--- src/rtl/alu_seq_pkg.sv ---
// Shared definitions for the bit-serial ALU sequencer.
// Holds the opcode constants, the slice_op encodings, the FSM state enumeration,
// and small decode helpers used by serial_alu_seq.
package alu_seq_pkg;

    localparam logic [3:0] OP_AND = 4'b0000;
    localparam logic [3:0] OP_OR  = 4'b0001;
    localparam logic [3:0] OP_ADD = 4'b0010;
    localparam logic [3:0] OP_SUB = 4'b0110;
    localparam logic [3:0] OP_SLT = 4'b0111;
    localparam logic [3:0] OP_NOR = 4'b1100;

    localparam logic [1:0] SOP_AND  = 2'b00;
    localparam logic [1:0] SOP_OR   = 2'b01;
    localparam logic [1:0] SOP_SUM  = 2'b10;
    localparam logic [1:0] SOP_LESS = 2'b11;

    typedef enum logic [1:0] {
        ST_IDLE = 2'd0,
        ST_EXEC = 2'd1,
        ST_DONE = 2'd2
    } state_t;

    typedef struct packed {
        logic       ainv;
        logic       binv;
        logic [1:0] op;
    } slice_ctl_t;

    function automatic logic op_legal(input logic [3:0] op);
        return (op == OP_AND) || (op == OP_OR)  || (op == OP_ADD) ||
               (op == OP_SUB) || (op == OP_SLT) || (op == OP_NOR);
    endfunction

    // Arithmetic ops report carry/overflow from the MSB slice.
    function automatic logic op_is_arith(input logic [3:0] op);
        return (op == OP_ADD) || (op == OP_SUB) || (op == OP_SLT);
    endfunction

    function automatic slice_ctl_t op_decode(input logic [3:0] op);
        slice_ctl_t c;
        c = '{ainv: 1'b0, binv: 1'b0, op: SOP_AND};
        case (op)
            OP_OR:   c.op = SOP_OR;
            OP_ADD:  c.op = SOP_SUM;
            OP_SUB:  begin c.op = SOP_SUM; c.binv = 1'b1; end
            OP_SLT:  begin c.op = SOP_SUM; c.binv = 1'b1; end
            OP_NOR:  begin c.op = SOP_AND; c.ainv = 1'b1; c.binv = 1'b1; end
            default: c.op = SOP_AND;
        endcase
        return c;
    endfunction

endpackage

--- src/rtl/serial_operand_reg.sv ---
// WIDTH-bit load/shift register presenting one operand bit per cycle, LSB first.
// Ports: load_i captures d_i; shift_i moves the word right by one (zero fill);
// bit_o is the current least-significant bit.
module serial_operand_reg #(
    parameter int WIDTH = 8
) (
    input  logic             clk,
    input  logic             rst_n,
    input  logic             load_i,
    input  logic             shift_i,
    input  logic [WIDTH-1:0] d_i,
    output logic             bit_o
);

    logic [WIDTH-1:0] data_q;

    always_ff @(posedge clk or negedge rst_n) begin
        if (!rst_n) begin
            data_q <= '0;
        end else if (load_i) begin
            data_q <= d_i;
        end else if (shift_i) begin
            data_q <= {1'b0, data_q[WIDTH-1:1]};
        end
    end

    assign bit_o = data_q[0];

endmodule

--- src/rtl/serial_alu_seq.sv ---
// Bit-serial ALU sequencer driving an external 1-bit ALU slice, one bit per cycle.
// Ports: start/opcode/a_in/b_in request; slice_* to/from the external slice;
// busy/done/result and zero/overflow/carry_out/illegal status.
module serial_alu_seq
    import alu_seq_pkg::*;
#(
    parameter int WIDTH = 8
) (
    input  logic             clk,
    input  logic             rst_n,
    input  logic             start,
    input  logic [3:0]       opcode,
    input  logic [WIDTH-1:0] a_in,
    input  logic [WIDTH-1:0] b_in,
    output logic             slice_a,
    output logic             slice_b,
    output logic             slice_ainv,
    output logic             slice_binv,
    output logic             slice_cin,
    output logic             slice_less,
    output logic [1:0]       slice_op,
    input  logic             slice_result,
    input  logic             slice_cout,
    output logic             busy,
    output logic             done,
    output logic [WIDTH-1:0] result,
    output logic             zero,
    output logic             overflow,
    output logic             carry_out,
    output logic             illegal
);

    localparam int IW = (WIDTH > 1) ? $clog2(WIDTH) : 1;
    localparam logic [IW-1:0] LAST_IDX = IW'(WIDTH - 1);

    state_t           state_q, state_d;
    logic [IW-1:0]    idx_q, idx_d;
    logic             carry_q, carry_d;
    logic [WIDTH-1:0] result_q, result_d;
    logic             zero_q, zero_d;
    logic             ovf_q, ovf_d;
    logic             cout_q, cout_d;
    logic             ill_q, ill_d;
    logic [3:0]       op_q, op_d;

    logic       load, shift;
    logic       a_bit, b_bit;
    logic       cin;
    logic       ovf_msb;
    slice_ctl_t ctl;

    serial_operand_reg #(.WIDTH(WIDTH)) u_a_reg (
        .clk(clk), .rst_n(rst_n), .load_i(load), .shift_i(shift), .d_i(a_in), .bit_o(a_bit)
    );

    serial_operand_reg #(.WIDTH(WIDTH)) u_b_reg (
        .clk(clk), .rst_n(rst_n), .load_i(load), .shift_i(shift), .d_i(b_in), .bit_o(b_bit)
    );

    always_ff @(posedge clk or negedge rst_n) begin
        if (!rst_n) begin
            state_q  <= ST_IDLE;
            idx_q    <= '0;
            carry_q  <= 1'b0;
            result_q <= '0;
            zero_q   <= 1'b0;
            ovf_q    <= 1'b0;
            cout_q   <= 1'b0;
            ill_q    <= 1'b0;
            op_q     <= OP_AND;
        end else begin
            state_q  <= state_d;
            idx_q    <= idx_d;
            carry_q  <= carry_d;
            result_q <= result_d;
            zero_q   <= zero_d;
            ovf_q    <= ovf_d;
            cout_q   <= cout_d;
            ill_q    <= ill_d;
            op_q     <= op_d;
        end
    end

    always_comb begin
        state_d  = state_q;
        idx_d    = idx_q;
        carry_d  = carry_q;
        result_d = result_q;
        zero_d   = zero_q;
        ovf_d    = ovf_q;
        cout_d   = cout_q;
        ill_d    = ill_q;
        op_d     = op_q;
        load     = 1'b0;
        shift    = 1'b0;
        cin      = 1'b0;
        ovf_msb  = 1'b0;
        ctl      = '{ainv: 1'b0, binv: 1'b0, op: SOP_AND};

        slice_a    = 1'b0;
        slice_b    = 1'b0;
        slice_ainv = 1'b0;
        slice_binv = 1'b0;
        slice_cin  = 1'b0;
        slice_op   = SOP_AND;

        case (state_q)
            ST_IDLE: begin
                if (start) begin
                    load     = 1'b1;
                    op_d     = opcode;
                    idx_d    = '0;
                    carry_d  = 1'b0;
                    result_d = '0;
                    zero_d   = 1'b0;
                    ovf_d    = 1'b0;
                    cout_d   = 1'b0;
                    ill_d    = 1'b0;
                    if (op_legal(opcode)) begin
                        state_d = ST_EXEC;
                    end else begin
                        // Illegal ops skip execution and report result 0 with only illegal set.
                        ill_d   = 1'b1;
                        state_d = ST_DONE;
                    end
                end
            end
            ST_EXEC: begin
                ctl = op_decode(op_q);
                // Bit 0 takes its carry-in from binv so SUB/SLT form the two's complement +1.
                cin = (idx_q == '0) ? ctl.binv : carry_q;

                slice_a    = a_bit;
                slice_b    = b_bit;
                slice_ainv = ctl.ainv;
                slice_binv = ctl.binv;
                slice_cin  = cin;
                slice_op   = ctl.op;

                shift            = 1'b1;
                carry_d          = slice_cout;
                result_d[idx_q]  = slice_result;
                idx_d            = idx_q + 1'b1;

                if (idx_q == LAST_IDX) begin
                    state_d = ST_DONE;
                    idx_d   = '0;
                    ovf_msb = cin ^ slice_cout;
                    if (op_is_arith(op_q)) begin
                        cout_d = slice_cout;
                        ovf_d  = ovf_msb;
                    end
                    // SLT: sign of the difference corrected for overflow; flags suppressed.
                    if (op_q == OP_SLT) begin
                        result_d = {{(WIDTH-1){1'b0}}, slice_result ^ ovf_msb};
                        cout_d   = 1'b0;
                        ovf_d    = 1'b0;
                    end
                    zero_d = (result_d == '0);
                end
            end
            ST_DONE: begin
                state_d = ST_IDLE;
            end
            default: begin
                state_d = ST_IDLE;
            end
        endcase
    end

    assign slice_less = 1'b0;
    assign busy       = (state_q != ST_IDLE);
    assign done       = (state_q == ST_DONE);
    assign result     = result_q;
    assign zero       = zero_q;
    assign overflow   = ovf_q;
    assign carry_out  = cout_q;
    assign illegal    = ill_q;

endmodule

--- config.mk ---
export PLATFORM = ihp-sg13g2
export DESIGN_NAME = serial_alu_seq
export DESIGN_NICKNAME = d
export VERILOG_FILES = /design/src/rtl/alu_seq_pkg.sv /design/src/rtl/serial_operand_reg.sv /design/src/rtl/serial_alu_seq.sv
export SDC_FILE = /design/constraint.sdc
export NUM_CORES = 1
export LEC_CHECK = 0
export ABC_CLOCK_PERIOD_IN_PS = 1800
export BUFFER_PORTS_ARGS = -buffer_cell sg13g2_buf_2
export CAP_MARGIN = 20
export CELL_PAD_IN_SITES_DETAIL_PLACEMENT = 1
export CELL_PAD_IN_SITES_GLOBAL_PLACEMENT = 1
export CORE_ASPECT_RATIO = 0.6
export CORE_MARGIN = 20
export CORE_UTILIZATION = 46
export DETAILED_ROUTE_END_ITERATION = 8
export HOLD_SLACK_MARGIN = 0.06
export PLACE_DENSITY = 0.88
export SKIP_CTS_REPAIR_TIMING = 1
export SYNTH_ARGS = -nofsm -noshare
export SYNTH_HDL_FRONTEND = slang
export SYNTH_SLANG_ARGS = --single-unit
--- constraint.sdc ---
create_clock -name clk -period 1.8 [get_ports clk]
set_input_delay 0.45 -clock clk [delete_from_list [all_inputs] [get_ports clk]]
set_output_delay 0.45 -clock clk [all_outputs]
set_load 0.01 [all_outputs]
==> impl_metrics.yaml <==
status:
  status: "finished, final reports clean"
timing:
  finalMaxSlewViolations: 0
  finalCriticalPeriod_ps: 1610
  rsz0062_at_grt: "false"
  fanout_violations: 0
  worst_slew_pin_slew_ps: 263
  finalHoldViolCount: 0
  setup_viol: 0
  relSlewSlack: 0.895
  period_share: 0.894
  max_freq_mhz: 621
  finalClockSkew_ps: 4.16
  tns_ps: 0
placed_design:
  gp_congestion: 0.511
  port_buffers: 45
  dp_hpwl_um: 6340
drt:
  vias: 1766
  drtIter0Drc: 81
  antenna_left: 0
  wl_per_cell_um: 27.3
  wl_um: 7960
  remaining_drc_errors: 0
  firstDrtPassIters: 4
  vias_per_cell: 6.07
die:
  die_area_um2: 17000
  initial_core_util: 0.498
  pin_count: 47
  core_um2: 7400
  rows: 17
  die_w_um: 156
  num_tap_cells: 0
  die_h_um: 109
global_route:
  grt-ovfl-total: 0
  antenna_found_initial: 0
  grt_util_all_layers: 0.0668
  grt_pass1_wl_um: 12900
  grt_max_degree: 9
  grt_pass1_vias: 1995
pwr:
  power.total_mw: 3.21
  p_leak_nw: 189
  power.density_nw_per_um2: 751
  vdd_drop_max_v: 0.00751
finish:
  drive_gt1_frac: 0.227
  fillers: 509
  area_delta_synth_final_pct: 15.9
  nets: 316
  n_antenna_cell: 0
yosys:
  netlist.area_leader.share: 0.505
  ys_types: 33
  ys_warn_count: 1
  syn_area_per_cell_um2: 16.2
  yosysTopAreaCell: "dfrbpq_1"
  synthTopCellsByArea: "dfrbpq_1, nand2_1, a22oi_1"
  syn_area_um2: 3690
  ys_ff_latch: 38
  syn-num-nets: 252
  seq_area_frac_synth: 0.505
  synth.most_common_cell: "nand2_1"
  ys.flop_type: "dfrbpq_1"
  synthCells: 227
  synth_commonest_cells: "nand2_1, dfrbpq_1, o21ai_1, a22oi_1"
clocking:
  clock-sinks: 38
  insertion_delay_ps: 230
  cts_tree: "done"
  clock-root-buffer: "buf_4"
  cts_made_buffers: 9
  clkTransAtPathRegs_ps: 40
  cts.htree.levels: 3
  max-clock-path-buffers: 2
min_path:
  min_from: "u_a_reg.data_q[6]$_DFFE_PN0P_"
  min_to: "u_a_reg.data_q[6]$_DFFE_PN0P_"
  hold_class: "reg2reg"
  min_delay_path_depth: 2
setup_path:
  rrSetupSlack_ps: 340
  cp-end-kind: "primary output"
  rr_worst_depth: 7
  worst_ep_arrival_time_ps: 1160
  required_ps: 1350
  timing.rr.start: "state_q[0]$_DFFE_PN0P_"
  reg2reg_to: "zero$_DFFE_PN0P_"
  startpoint_type: "flop"
  path_max_fanout: 5
  worstSetupPathType: "reg2out"
run:
  maxCapViolCount: 0
-- sequential cells by signal, indices dropped and copies added, names as in the netlist, 2 cells and up --
| register | count |
|---|---|
| idx_q | 3 |
| op_q | 4 |
| result | 8 |
| state_q | 2 |
| u_a_reg.data_q | 8 |
| u_b_reg.data_q | 8 |
-- metal layers --
metal | part of all wire | routed length, um | up-vias | GRT usage
Metal2 | 0.51 | 4070 | 820 | 0.155
Metal1 | - | - | 936 | -
Metal4 | 0.0059 | 47 | 0 | 0
Metal5 | 0 | 0 | - | 0
Metal3 | 0.48 | 3840 | 10 | 0.116
-- worst max path at each step --
stage	startpoint	endpoint	slack, ps	cells past startpoint
after floorplan	state_q[0]$_DFFE_PN0P_	slice_a	610	3
after global placement	start	u_b_reg.data_q[0]$_DFFE_PN0P_	370	8
after detailed placement	start	u_b_reg.data_q[3]$_DFFE_PN0P_	310	8
after CTS	op_q[1]$_DFFE_PN0P_	slice_cin	190	5
after global routing	op_q[1]$_DFFE_PN0P_	slice_cin	110	5
final	op_q[1]$_DFFE_PN0P_	slice_cin	190	5
-- cell type report --
type                            instances  area [um^2]  share of cell area
Timing Repair Buffer                   66          562               0.132
Inverter                                9         49.0              0.0115
Sequential cell                        38         1860               0.436
Clock buffer                            9          131              0.0306
Multi-Input combinational cell        166         1650               0.386
Clock inverter                          2         10.9             0.00255
Tie cell                                1         7.26             0.00170
-- placed cells by master (no fill, tap or decap), types with 2 or more instances in the layout --
master    count
or3_1         2
xnor2_1       3
inv_1        11
or2_1         3
and2_1        2
nor2b_1       7
buf_1        20
a21oi_1      11
a22oi_1      19
nand3_1       8
buf_2        46
dfrbpq_1     38
nand2b_1     11
nor2_2        3
a21o_1        2
a21oi_2       2
nor3_1        4
nand2_1      40
nand2_2       2
buf_4         9
nor2_1        7
o21ai_1      20
mux2_1       11
-- where the power goes --
part	total, mW	switching (mW)	internal, mW
combinational	1.05	0.579	0.470
clock	0.376	0.190	0.186
sequential	1.78	0.178	1.61
-- critical path, cell delays in order, from the launching register on --
cell	delay, ps
dfrbpq_1	240
nor2b_2	180
a22oi_1	130
mux2_1	180
nor2_1	90
buf_2	110
-- cell families (layout without fill, tap and decap cells) --
family | after synthesis | after routing | share of synthesized area
and+or+nand+nor | 97 | 97 | 0.230
AOI/OAI and AO/OA | 54 | 54 | 0.147
DFF | 38 | 38 | 0.505
buffers and inverters | 22 | 86 | 0.0453
muxes | 11 | 11 | 0.0542
xor gates and xnor gates | 4 | 4 | 0.0158
other | 1 | 1 | 0.00197
-- stage by stage --
| step | worst slack (ps) | cell area (um^2) | cells | hold WS (ps) | utilization |
|---|---|---|---|---|---|
| after floorplan | 607 | 3690 | 227 | 265 | - |
| after global placement | 367 | 4130 | 280 | 277 | 0.558 |
| after detailed placement | 314 | 4130 | 280 | 281 | 0.558 |
| after CTS | 188 | 4270 | 291 | 292 | 0.577 |
| after global routing | 105 | 4270 | 291 | 308 | 0.577 |
| final | 191 | 4270 | 291 | 290 | 0.577 |
Note: power is estimated with default switching activity, not from simulation.
